`src/rtl/key_event_ctrl.sv`:
```
// key_event_ctrl: PS/2 scancode decoder with typematic filtering, a four-entry
// history of recent key presses, and a multiplexed 8-digit hex display.
module key_event_ctrl #(
    parameter int SCAN_DIV = 50000
) (
    input  logic       clk,
    input  logic       reset,
    input  logic [7:0] byte_in,
    input  logic       byte_valid,
    input  logic       clear,
    output logic [7:0] led_scancode_debug,
    output logic       make_pulse,
    output logic       break_pulse,
    output logic [7:0] key_code,
    output logic       key_ext,
    output logic [3:0] seven_segment_number,
    output logic [7:0] seven_segment_enable
);

    localparam int              PRE_W   = (SCAN_DIV > 2) ? $clog2(SCAN_DIV) : 1;
    localparam logic [PRE_W-1:0] PRE_MAX = PRE_W'(SCAN_DIV - 1);

    localparam logic [7:0] BYTE_BRK = 8'hF0;
    localparam logic [7:0] BYTE_EXT = 8'hE0;

    localparam logic [1:0] ST_IDLE    = 2'd0;
    localparam logic [1:0] ST_BRK     = 2'd1;
    localparam logic [1:0] ST_EXT     = 2'd2;
    localparam logic [1:0] ST_EXT_BRK = 2'd3;

    logic [1:0]       state;
    logic [1:0]       state_nxt;
    logic             ev_make;
    logic             ev_break;
    logic             ev_ext;
    logic             is_repeat;
    logic             new_make;
    logic             held_match;

    logic [7:0]       held_code;
    logic             held_ext;
    logic             held_valid;

    logic [7:0]       hist_code [4];
    logic [3:0]       hist_vld;

    logic [PRE_W-1:0] pre_cnt;
    logic [2:0]       dig_idx;
    logic [1:0]       dig_ent;
    logic [3:0]       dig_nib;

    // Decode the prefix state machine and classify the completing byte.
    always_comb begin
        state_nxt = state;
        ev_make   = 1'b0;
        ev_break  = 1'b0;
        ev_ext    = 1'b0;
        if (byte_valid) begin
            case (state)
                ST_IDLE: begin
                    if (byte_in == BYTE_BRK)      state_nxt = ST_BRK;
                    else if (byte_in == BYTE_EXT) state_nxt = ST_EXT;
                    else begin
                        ev_make   = 1'b1;
                        state_nxt = ST_IDLE;
                    end
                end
                ST_EXT: begin
                    if (byte_in == BYTE_BRK)      state_nxt = ST_EXT_BRK;
                    else if (byte_in == BYTE_EXT) state_nxt = ST_EXT;
                    else begin
                        ev_make   = 1'b1;
                        ev_ext    = 1'b1;
                        state_nxt = ST_IDLE;
                    end
                end
                ST_BRK: begin
                    if (byte_in == BYTE_BRK)      state_nxt = ST_BRK;
                    else if (byte_in == BYTE_EXT) state_nxt = ST_EXT_BRK;
                    else begin
                        ev_break  = 1'b1;
                        state_nxt = ST_IDLE;
                    end
                end
                default: begin
                    if ((byte_in == BYTE_BRK) || (byte_in == BYTE_EXT)) state_nxt = ST_EXT_BRK;
                    else begin
                        ev_break  = 1'b1;
                        ev_ext    = 1'b1;
                        state_nxt = ST_IDLE;
                    end
                end
            endcase
        end
    end

    // A make of the key already held down is auto-repeat and is filtered out.
    always_comb begin
        held_match = (held_code == byte_in) && (held_ext == ev_ext);
        is_repeat  = held_valid && held_match;
        new_make   = ev_make && !is_repeat;
    end

    // Control registers: FSM state, event strobes, latest-event outputs, held flag.
    always_ff @(posedge clk) begin
        if (reset) begin
            state              <= ST_IDLE;
            make_pulse         <= 1'b0;
            break_pulse        <= 1'b0;
            key_code           <= 8'h00;
            key_ext            <= 1'b0;
            led_scancode_debug <= 8'h00;
            held_valid         <= 1'b0;
        end else begin
            state       <= state_nxt;
            make_pulse  <= new_make;
            break_pulse <= ev_break;
            if (byte_valid) led_scancode_debug <= byte_in;
            if (ev_make || ev_break) begin
                key_code <= byte_in;
                key_ext  <= ev_ext;
            end
            if (new_make)                    held_valid <= 1'b1;
            else if (ev_break && held_match) held_valid <= 1'b0;
        end
    end

    // Identity of the held key; only meaningful while held_valid is set.
    always_ff @(posedge clk) begin
        if (new_make) begin
            held_code <= byte_in;
            held_ext  <= ev_ext;
        end
    end

    // History valid bits: clear wins over a push arriving in the same cycle.
    always_ff @(posedge clk) begin
        if (reset || clear) hist_vld <= 4'b0000;
        else if (new_make)  hist_vld <= {hist_vld[2:0], 1'b1};
    end

    // History codes shift toward H3 on every accepted press.
    always_ff @(posedge clk) begin
        if (new_make) begin
            hist_code[3] <= hist_code[2];
            hist_code[2] <= hist_code[1];
            hist_code[1] <= hist_code[0];
            hist_code[0] <= byte_in;
        end
    end

    // Prescaler paces the digit scan; the digit index steps on each wrap.
    always_ff @(posedge clk) begin
        if (reset) begin
            pre_cnt <= '0;
            dig_idx <= 3'd0;
        end else if (pre_cnt == PRE_MAX) begin
            pre_cnt <= '0;
            dig_idx <= dig_idx + 3'd1;
        end else begin
            pre_cnt <= pre_cnt + 1'b1;
        end
    end

    // Select the nibble for the active digit: even digits low nibble, odd high.
    always_comb begin
        dig_ent = dig_idx[2:1];
        dig_nib = dig_idx[0] ? hist_code[dig_ent][7:4] : hist_code[dig_ent][3:0];
    end

    // Registered display drive; blank digits whose history entry is empty.
    always_ff @(posedge clk) begin
        if (reset) begin
            seven_segment_number <= 4'h0;
            seven_segment_enable <= 8'hFF;
        end else if (hist_vld[dig_ent]) begin
            seven_segment_number <= dig_nib;
            seven_segment_enable <= ~(8'd1 << dig_idx);
        end else begin
            seven_segment_number <= 4'h0;
            seven_segment_enable <= 8'hFF;
        end
    end

endmodule

```
`config.mk`:
```
export PLATFORM = ihp-sg13g2
export DESIGN_NAME = key_event_ctrl
export DESIGN_NICKNAME = d
export VERILOG_FILES = /design/src/rtl/key_event_ctrl.sv
export SDC_FILE = /design/constraint.sdc
export NUM_CORES = 1
export LEC_CHECK = 0
export BUFFER_PORTS_ARGS = -buffer_cell sg13g2_buf_2
export CORE_MARGIN = 22
export CORE_UTILIZATION = 62
export CTS_CLUSTER_SIZE = 4
export DETAILED_ROUTE_END_ITERATION = 7
export PLACE_DENSITY = 0.87
export SYNTH_ARGS = -nofsm -noshare
export SYNTH_HDL_FRONTEND = slang
export SYNTH_SLANG_ARGS = --single-unit
```
`constraint.sdc`:
```
create_clock -name clk -period 2.2 [get_ports clk]
set_input_delay 0.44 -clock clk [delete_from_list [all_inputs] [get_ports clk]]
set_output_delay 0.44 -clock clk [all_outputs]
set_load 0.005 [all_outputs]
```
==> results.json, run 1 <==
{
  "portBuffers": 42,
  "fin_crit_sh_pct": 69.4,
  "finalSetupViolCount": 0,
  "critPathRequiredTime_ns": 2.42,
  "grt_usage_pct": 6.81,
  "io_pins": 43,
  "regToRegSetupSlack_ns": 0.70,
  "cts_made_buffers": 17,
  "route.detailed.drc": 0,
  "rsz0062_at_grt": "false",
  "cts_tree": "done",
  "hp-start": "reset",
  "wl_metal3_um": 4610,
  "rows": 28,
  "ys_ff_latch": 92,
  "syn_avg_cell_area_um2": 22.0,
  "place.detailed.hpwl_um": 8410,
  "power_frac_seq_pct": 67.9,
  "synth_top_area_share_pct": 60.9,
  "synthSimpleGateAreaFrac_pct": 13.2,
  "wl_metal4_um": 172,
  "slew_viol_final": 0,
  "cts_sinks": 92,
  "ir_worst_vdd_v": 0.00409,
  "ctsResizeCount": 0,
  "critPathSlowestCell": "nor4_1",
  "grt_overflow": 0,
  "critPathKind": "in -> reg",
  "die_area_um2": 23500,
  "cts_hold_buf": 0,
  "grt_max_degree": 17,
  "root_buffer": "buf_4",
  "max_cap_viol_count": 0,
  "min_path_type": "in -> reg",
  "yosysWarningCount": 1,
  "worstSetupStartpointType": "primary input",
  "synth_comb_area_leader": "multiplexers",
  "tapCellCount": 0,
  "dr.pass1.iters": 4,
  "p_total_mw": 3.69,
  "clockBufferDepth": 2,
  "p_clk_share_pct": 25.7,
  "synth-xor-area-share_pct": 4.91,
  "fp.dieH_um": 153,
  "die_w_um": 153,
  "syn_to_final_growth_pct": 19.3,
  "finalNetCount": 503,
  "wl_per_cell_um": 22.2,
  "drtIter0Drc": 123,
  "synth_compound_area_share_pct": 3.80,
  "holdWs_ns": 0.273,
  "synth_flop_cell": "dfrbpq_1",
  "dpl_cell_area_um2": 8410,
  "synthMuxAreaShare_pct": 14.0,
  "htreeDepth": 4,
  "violations": "max-fanout violations",
  "synth.yosys.seq_area_share_pct": 60.9,
  "max_slew_margin_pct": 83.9,
  "outcome": "finished with violations",
  "leakagePower_nw": 227,
  "finalNonFillerCells": 493,
  "path_buf_inv": 3,
  "cpMostUsedCell": "buf_1",
  "yosys-top-cells-count": "dfrbpq_1 (92), mux2_1 (38), nand2_1 (34)",
  "grt_pass1_vias": 2902,
  "critPathTopFamily": "simple AND/OR/NAND/NOR gates",
  "r2r_end": "hist_code[3][1]",
  "cp.arrival_ns": 1.75,
  "num_vias": 2692,
  "worst_clock_skew_ns": 0.00635,
  "antenna_left": 0,
  "gp_congestion": 0.522,
  "max_freq_mhz": 655,
  "switching_share_pct": 15.6,
  "syn-cell-area_um2": 7400,
  "layout-drive-gt1-share_pct": 12.4,
  "ys_top_cells_by_area": "dfrbpq_1 (61%), mux2_1 (9.3%), mux4_1 (4.6%)",
  "fp.coreArea_um2": 11500,
  "path_max_fanout": 7,
  "min_period_ns": 1.53,
  "p_per_area_nw_per_um2": 419,
  "synth_top_area_cell": "dfrbpq_1",
  "cts_setup_buffers": 0,
  "cp_cell_sequence": "buf_2 > nand2b_1 > nor4_1 > nor3_1 > o21ai_1 > buf_1 > buf_1 > mux2_1",
  "worstRegToRegCells": 7,
  "power_frac_comb_pct": 6.4,
  "synth.distinct_cells": 26,
  "holdPathStages": 2,
  "p_int_mw": 3.12,
  "start_util_pct": 64.1,
  "wl_um": 10900,
  "p_switching_mw": 0.575,
  "viasPerCell": 5.46,
  "antenna_found_initial": 0,
  "min_to": "pre_cnt[0]",
  "timing.rr.start": "hist_code[0][5]",
  "grt_pass1_wl_um": 18400,
  "clock_latency_ns": 0.33,
  "fanout_violations": 1,
  "end_kind": "register",
  "tightest_slew_ns": 0.403,
  "synth_cells": 337,
  "place_inst": 472,
  "metal2_length_um": 6130,
  "finalHoldViolCount": 0,
  "antennaDiodeCount": 0,
  "finalSetupTns_ns": 0,
  "yosysMostFrequentCell": "dfrbpq_1",
  "finalInstanceArea_um2": 8820,
  "critPathMaxStageDelay_ns": 0.25,
  "clk_pin_slew_ns": 0.03
}
## sequential cells by signal, indices dropped and copies added, names as in the netlist, named ones only
| register | cells |
|---|---|
| hist_code | 32 |
| pre_cnt | 16 |
| key_code | 8 |
| led_scancode_debug | 8 |
| seven_segment_enable | 8 |
| hist_vld | 4 |
| seven_segment_number | 4 |
| dig_idx | 3 |
| state | 2 |
| break_pulse | 1 |
| held_ext | 1 |
| held_valid | 1 |
| key_ext | 1 |
| make_pulse | 1 |
## metal layers
layer / track usage (%) / part of all wire, % / vias to the layer above
Metal1: - / - / 1456
Metal2: 17.8 / 56 / 1180
Metal3: 10.4 / 42 / 54
Metal4: 0 / 1.6 / 2
Metal5: 0 / 0.037 / -
## placed cells by master (no fill, tap or decap), types with 2 or more instances in the layout
cell	n
nor3_1	8
a21oi_1	24
nand3b_1	2
dfrbpq_1	92
xnor2_1	11
nand4_1	4
mux2_1	38
nand3_1	8
tiehi	92
and2_1	6
nor2_1	27
nand2b_1	10
or4_1	2
o21ai_1	7
nand2_1	34
inv_1	17
nor4_1	5
buf_2	42
nor4_2	2
buf_1	18
mux4_1	9
xor2_1	14
and3_1	3
buf_8	16
## how the worst max path moves through the flow
stage | start | endpoint | slack, ns | depth (start not counted)
2_1_floorplan | byte_in[5] | hist_code[1][3] | 0.72 | 7
3_3_place_gp | byte_in[5] | hist_code[3][1] | 0.40 | 8
3_5_place_dp | byte_in[5] | hist_code[2][6] | 0.39 | 8
4_1_cts | hist_code[0][5] | hist_vld[3] | 0.70 | 7
5_1_grt | hist_code[0][5] | hist_code[3][6] | 0.59 | 7
6_report | byte_in[0] | hist_code[3][1] | 0.67 | 8
## layout make-up
type	instances	area (um2)
Tie cell	92	668
Sequential cell	92	4510
Inverter	13	70.8
Clock buffer	17	392
Timing Repair Buffer	60	512
Fill cell	452	2710
Clock inverter	4	21.8
Multi-Input combinational cell	215	2650
## power by group through the flow
stage | sequential (mW) | clock (mW) | combinational, mW
final | 2.51 | 0.951 | 0.237
after global routing | 2.52 | 1.02 | 0.260
after CTS | 2.51 | 0.967 | 0.235
after detailed placement | 2.53 | 0 | 0.231
after global placement | 2.52 | 0 | 0.224
after floorplan | 2.50 | 0 | 0.182
## cells by family (layout without fill, tap and decap cells)
group	after synthesis	after routing
simple gates	112	112
flops	92	92
mux	47	47
compound gates	31	31
buf+inv	29	94
xor+xnor	25	25
other cells	1	92
## through the flow
step,setup slack [ns],util (%)
6_report,0.673,76.5
5_1_grt,0.593,76.5
4_1_cts,0.699,76.5
3_5_place_dp,0.386,72.9
3_3_place_gp,0.403,72.9
2_1_floorplan,0.716,-
Power figures use the tool's default switching activity.
==> run 2, diff against run 1 <==
--- a/config.mk
+++ b/config.mk
@@ -7,10 +7,10 @@
 export LEC_CHECK = 0
 export BUFFER_PORTS_ARGS = -buffer_cell sg13g2_buf_2
 export CORE_MARGIN = 22
-export CORE_UTILIZATION = 62
+export CORE_UTILIZATION = 52
 export CTS_CLUSTER_SIZE = 4
 export DETAILED_ROUTE_END_ITERATION = 7
-export PLACE_DENSITY = 0.87
+export PLACE_DENSITY = 0.77
 export SYNTH_ARGS = -nofsm -noshare
 export SYNTH_HDL_FRONTEND = slang
 export SYNTH_SLANG_ARGS = --single-unit
==> constraint.sdc (replaced) <==
create_clock -name clk -period 1.3 [get_ports clk]
set_input_delay 0.26 -clock clk [delete_from_list [all_inputs] [get_ports clk]]
set_output_delay 0.26 -clock clk [all_outputs]
set_load 0.005 [all_outputs]
==> results.json, run 2 (synthesis results as in run 1) <==
{
  "outcome": "finished with violations",
  "violations": "max-fanout violations",
  "critPathMaxStageDelay_ns": 0.19,
  "regToRegSetupSlack_ns": 0.06,
  "tapCellCount": 0,
  "end_kind": "register",
  "grt_usage_pct": 5.98,
  "metal2_length_um": 6090,
  "layout_common_cells": "tiehi (92), dfrbpq_1 (90), buf_2 (51)",
  "htreeDepth": 4,
  "p_total_mw": 6.30,
  "fp.coreArea_um2": 13900,
  "gp_congestion": 0.533,
  "antenna_found_initial": 0,
  "max_slew_margin_pct": 88.7,
  "wl_metal3_um": 4980,
  "wl_metal4_um": 102,
  "num_vias": 2753,
  "min_to": "key_code[1]",
  "cts_sinks": 92,
  "viasPerCell": 5.17,
  "wl_per_cell_um": 21.0,
  "layout_commonest_cell": "tiehi",
  "finalHoldViolCount": 0,
  "critPathSlowestCell": "dfrbpq_2",
  "grt_pass1_vias": 2798,
  "r2r_end": "hist_vld[1]",
  "max_freq_mhz": 809,
  "cp_cell_sequence": "xor2_1 > nor4_2 > nand4_1 > o21ai_1 > buf_2 > buf_8 > mux2_1",
  "max_cap_viol_count": 0,
  "clk_pin_slew_ns": 0.04,
  "fillerInstances": 670,
  "place.detailed.hpwl_um": 8630,
  "io_pins": 43,
  "clock_latency_ns": 0.34,
  "slew_viol_final": 0,
  "grt_max_degree": 17,
  "leakagePower_nw": 346,
  "largest_reg_flops": 32,
  "antennaDiodeCount": 0,
  "cts_tree": "done",
  "grt_pass1_wl_um": 17800,
  "critPathKind": "reg -> reg",
  "holdPathStages": 3,
  "die_w_um": 163,
  "multiInputGateArea_um2": 2660,
  "cts_made_buffers": 17,
  "portBuffers": 42,
  "rows": 31,
  "p_per_area_nw_per_um2": 684,
  "layout-drive-gt1-share_pct": 14.8,
  "fin_crit_sh_pct": 95.1,
  "critPathRequiredTime_ns": 1.52,
  "finalNetCount": 542,
  "timing.rr.start": "hist_code[0][6]",
  "min_period_ns": 1.24,
  "ir_worst_vdd_v": 0.00590,
  "worstRegToRegCells": 7,
  "path_buf_inv": 2,
  "worstSetupStartpointType": "register",
  "cts_hold_buf": 0,
  "cp.depth": 7,
  "clockBufferDepth": 2,
  "critPathTopFamily": "simple AND/OR/NAND/NOR gates",
  "root_buffer": "buf_4",
  "tightest_slew_ns": 0.284,
  "path_max_fanout": 7,
  "syn_to_final_growth_pct": 24.6,
  "die_area_um2": 26700,
  "min_path_type": "in -> reg",
  "reg.largest.list": "hist_code: 32 flops, pre_cnt: 16 flops",
  "drtIter0Drc": 153,
  "largest_register": "hist_code",
  "wl_um": 11200,
  "start_util_pct": 53.0,
  "finalSetupViolCount": 0,
  "finalSetupTns_ns": 0,
  "seq_area_um2": 4510,
  "hp-start": "byte_in[1]",
  "worst_clock_skew_ns": 0.00687,
  "fanout_violations": 1,
  "grt_overflow": 0,
  "dr.pass1.iters": 4,
  "fp.dieH_um": 163,
  "route.detailed.drc": 0,
  "rsz0062_at_grt": "true",
  "antenna_left": 0,
  "cp.arrival_ns": 1.46
}
==> run 2: repair_timing <==
item                                    4_1_cts  5_1_grt
endpoints found under the setup margin        0       35
setup buffers                                 0        3
gates resized for setup                       0        5
==> run 2: worst max path at each step <==
stage                          startpoint              end  slack (ns)
final                     hist_code[0][6]      hist_vld[1]        0.06
after floorplan                byte_in[5]  hist_code[1][3]        0.01
after detailed placement       byte_in[6]  hist_code[0][2]       -0.13
after CTS                 hist_code[0][6]  hist_code[0][2]        0.03
after global routing      hist_code[0][6]      hist_vld[1]       -0.01
after global placement         byte_in[7]  hist_code[0][2]        -0.1
==> run 2: area by class of cell <==
| cell class | count | area share [%] |
|---|---|---|
| sequential | 92 | 49.0 |
| multi-input combinational | 215 | 28.9 |
| timing repair buffer | 99 | 9.67 |
| tie | 92 | 7.25 |
| clock buffer | 17 | 4.25 |
| inverter | 13 | 0.768 |
| clock inverter | 4 | 0.236 |
==> run 2: worst register-to-register path, stage delays in order (launching register included) <==
cell and delay [ns]:
dfrbpq_2 0.19, xor2_1 0.10, nor4_2 0.17, nand4_1 0.12, o21ai_1 0.13, buf_2 0.15
buf_8 0.10, mux2_1 0.16
==> run 2: where the power goes <==
part	internal [mW]	total [mW]	switching, mW
combinational	0.266	0.455	0.189
sequential	4.11	4.22	0.107
clock	0.938	1.63	0.687
total	5.32	6.30	0.984
==> run 2: metrics by stage <==
| step | std cells | utilization, % | hold WS, ns | worst slack [ns] | area [um2] |
|---|---|---|---|---|---|
| final | 532 | 66.1 | 0.138 | 0.0634 | 9210 |
| after CTS | 529 | 65.7 | 0.130 | 0.0312 | 9170 |
| after global placement | 508 | 62.8 | 0.279 | -0.0974 | 8760 |
| after global routing | 532 | 66.1 | 0.114 | -0.0142 | 9210 |
| after floorplan | 428 | - | 0.270 | 0.0140 | 8060 |
| after detailed placement | 508 | 62.8 | 0.282 | -0.133 | 8760 |
==> run 2: per-layer routing <==
metal,vias to the layer above,share of wire [%],track usage [%]
Metal1,1535,-,-
Metal2,1191,54,15.1
Metal3,27,45,9.50
Metal4,0,0.91,0
Metal5,-,0,0
==> run 3, diff against run 2 <==
--- a/config.mk
+++ b/config.mk
@@ -5,12 +5,13 @@
 export SDC_FILE = /design/constraint.sdc
 export NUM_CORES = 1
 export LEC_CHECK = 0
+export ABC_AREA = 1
 export BUFFER_PORTS_ARGS = -buffer_cell sg13g2_buf_2
 export CORE_MARGIN = 22
 export CORE_UTILIZATION = 52
 export CTS_CLUSTER_SIZE = 4
 export DETAILED_ROUTE_END_ITERATION = 7
-export PLACE_DENSITY = 0.77
+export PLACE_DENSITY = 0.74
 export SYNTH_ARGS = -nofsm -noshare
 export SYNTH_HDL_FRONTEND = slang
 export SYNTH_SLANG_ARGS = --single-unit
==> results.json, run 3 <==
{
  "layout-drive-gt1-share_pct": 22.9,
  "synth_top_area_share_pct": 60.7,
  "finalSetupViolCount": 34,
  "grt_pass1_vias": 3467,
  "worstSetupStartpointType": "register",
  "critPathSlowestCell": "nand4_1",
  "io_pins": 43,
  "wl_um": 13700,
  "route.detailed.drc": 0,
  "grt_usage_pct": 6.64,
  "antenna_left": 0,
  "p_total_mw": 6.28,
  "metal2_length_um": 7560,
  "num_vias": 3540,
  "layout_commonest_cell": "tiehi",
  "viasPerCell": 5.21,
  "synth_top_area_cell": "dfrbpq_1",
  "drtIter0Drc": 211,
  "ys_top_cells_by_area": "dfrbpq_1 (61%), nand2_1 (6.4%), o21ai_1 (5.7%)",
  "p_per_area_nw_per_um2": 620,
  "die_area_um2": 26700,
  "wl_metal3_um": 5650,
  "holdWs_ns": 0.0924,
  "clockBufferDepth": 2,
  "gp_congestion": 0.513,
  "clock_latency_ns": 0.34,
  "synth_cells": 456,
  "cts_made_buffers": 17,
  "synth.distinct_cells": 23,
  "violations": "max-fanout violations, negative setup slack",
  "cpMostUsedCell": "nand2_2",
  "syn_avg_cell_area_um2": 16.3,
  "root_buffer": "buf_4",
  "fp.coreArea_um2": 13900,
  "dpl_cell_area_um2": 8930,
  "place.detailed.hpwl_um": 9830,
  "max_cap_viol_count": 0,
  "critPathMaxStageDelay_ns": 0.22,
  "rows": 31,
  "fin_crit_sh_pct": 105,
  "antennaDiodeCount": 0,
  "wl_per_cell_um": 20.2,
  "cts_sinks": 92,
  "wl_metal4_um": 517,
  "htreeDepth": 4,
  "critPathRequiredTime_ns": 1.50,
  "fp.dieH_um": 164,
  "finalInstanceArea_um2": 10100,
  "ys_ff_latch": 92,
  "outcome": "finished with violations",
  "cp.arrival_ns": 1.57,
  "yosysMostFrequentCell": "dfrbpq_1",
  "fin_util_pct": 72.6,
  "reg.largest.list": "hist_code: 32 flops, pre_cnt: 16 flops",
  "dr.pass1.iters": 4,
  "tightest_slew_ns": 0.204,
  "antenna_found_initial": 0,
  "yosys-top-cells-count": "dfrbpq_1 (92), inv_1 (70), nand2_1 (66)",
  "leakagePower_nw": 305,
  "setup_ws_ns": -0.0690,
  "largest_register": "hist_code",
  "start_util_pct": 53.3,
  "end_kind": "register",
  "yosysWarningCount": 1,
  "ir_worst_vdd_v": 0.00863,
  "finalNetCount": 690,
  "top_layer_used": "Metal4",
  "largest_reg_flops": 32,
  "grt_max_degree": 17,
  "pre_cts_ws_ns": -0.200,
  "worst_clock_skew_ns": 0.00226,
  "syn-cell-area_um2": 7430,
  "rsz0062_at_grt": "true",
  "synth.yosys.seq_area_share_pct": 60.7,
  "die_w_um": 164,
  "slew_viol_final": 0,
  "cp_cell_sequence": "inv_2 > a22oi_1 > nand4_1 > nor2_2 > nand3_1 > nand2_2 > buf_8 > buf_16 > nand2_2 > o21ai_1",
  "clk_pin_slew_ns": 0.04,
  "path_max_fanout": 5,
  "max_freq_mhz": 730,
  "min_path_type": "in -> reg",
  "grt_pass1_wl_um": 20400,
  "finalHoldViolCount": 0,
  "fanout_violations": 1,
  "syn_to_final_growth_pct": 36.3,
  "max_slew_margin_pct": 91.8,
  "portBuffers": 42,
  "cts_tree": "done",
  "grt_overflow": 0,
  "critPathKind": "reg -> reg",
  "tapCellCount": 0,
  "min_period_ns": 1.37,
  "layout_common_cells": "tiehi (92), dfrbpq_1 (85), inv_1 (66)",
  "synth_flop_cell": "dfrbpq_1"
}
## run 3: cell count changes after synthesis, moves of 12 or more
cell and delta:
inv_1 +57, a21oi_1 +21, o21ai_1 +40, a22oi_1 +12, mux2_1 -38, nor2_1 +21, xor2_1 -14, nand2_1 +32
nor3_1 +12
## run 3: area by class of cell
class                      instances  area, um2
clock buffer                      17        392
clock inverter                     4       21.8
fill                             641       3820
inverter                          70        399
multi-input combinational        275       2630
sequential                        92       4520
tie                               92        668
timing repair buffer             130       1500
## run 3: power by group
group          internal (mW)  switching, mW  total, mW
sequential              4.03         0.0856       4.12
combinational          0.254          0.288      0.542
clock                  0.937          0.680       1.62
## run 3: what timing repair did
action                                 in CTS  in global routing
gates resized for setup                     4                 99
setup buffers                               3                 14
pin swaps                                   3                 12
setup endpoints to repair                  44                 55
endpoints found under the hold margin       0                  0
hold buffers                                0                  0
## run 3: metal layers
layer,vias up,GRT usage (%)
Metal1,1924,-
Metal2,1530,16.8
Metal3,86,10.5
Metal4,0,0
Metal5,-,0
## run 3: kinds of logic (layout without fill, tap and decap cells)
group	count (synthesis)	in the layout	share of synthesized area, %
AO/OA/AOI/OAI	107	107	13.6
XOR/XNOR	2	2	0.391
AND/OR/NAND/NOR	166	166	18.2
flip-flops	92	92	60.7
buffers and inverters	88	221	7.08
other	1	92	0.0977
## run 3: stage by stage
step	setup TNS [ns]	std cells
floorplan	0	547
global placement	-4.89	642
detailed placement	-6.51	642
CTS	-0.0132	666
global route	-5.30	680
finish	-0.909	680
## run 3: path summary, 6_finish.rpt
check	startpoint	end	slack, ns	cells after the start
max reg2reg	hist_code[0][0]	hist_code[0][6]	-0.07	10
max	hist_code[0][0]	hist_code[0][6]	-0.07	10
min reg2reg	hist_code[3][4]	hist_code[3][4]	0.29	2
min	reset	key_ext	0.09	2
## run 3: worst max-delay path, delay by kind of cell (launching register included)
| kind | cells | cell delay (ns) |
|---|---|---|
| DFF | 1 | 0.19 |
| AOI/OAI and AO/OA | 2 | 0.18 |
| buffers and inverters | 3 | 0.24 |
| and+or+nand+nor | 5 | 0.62 |
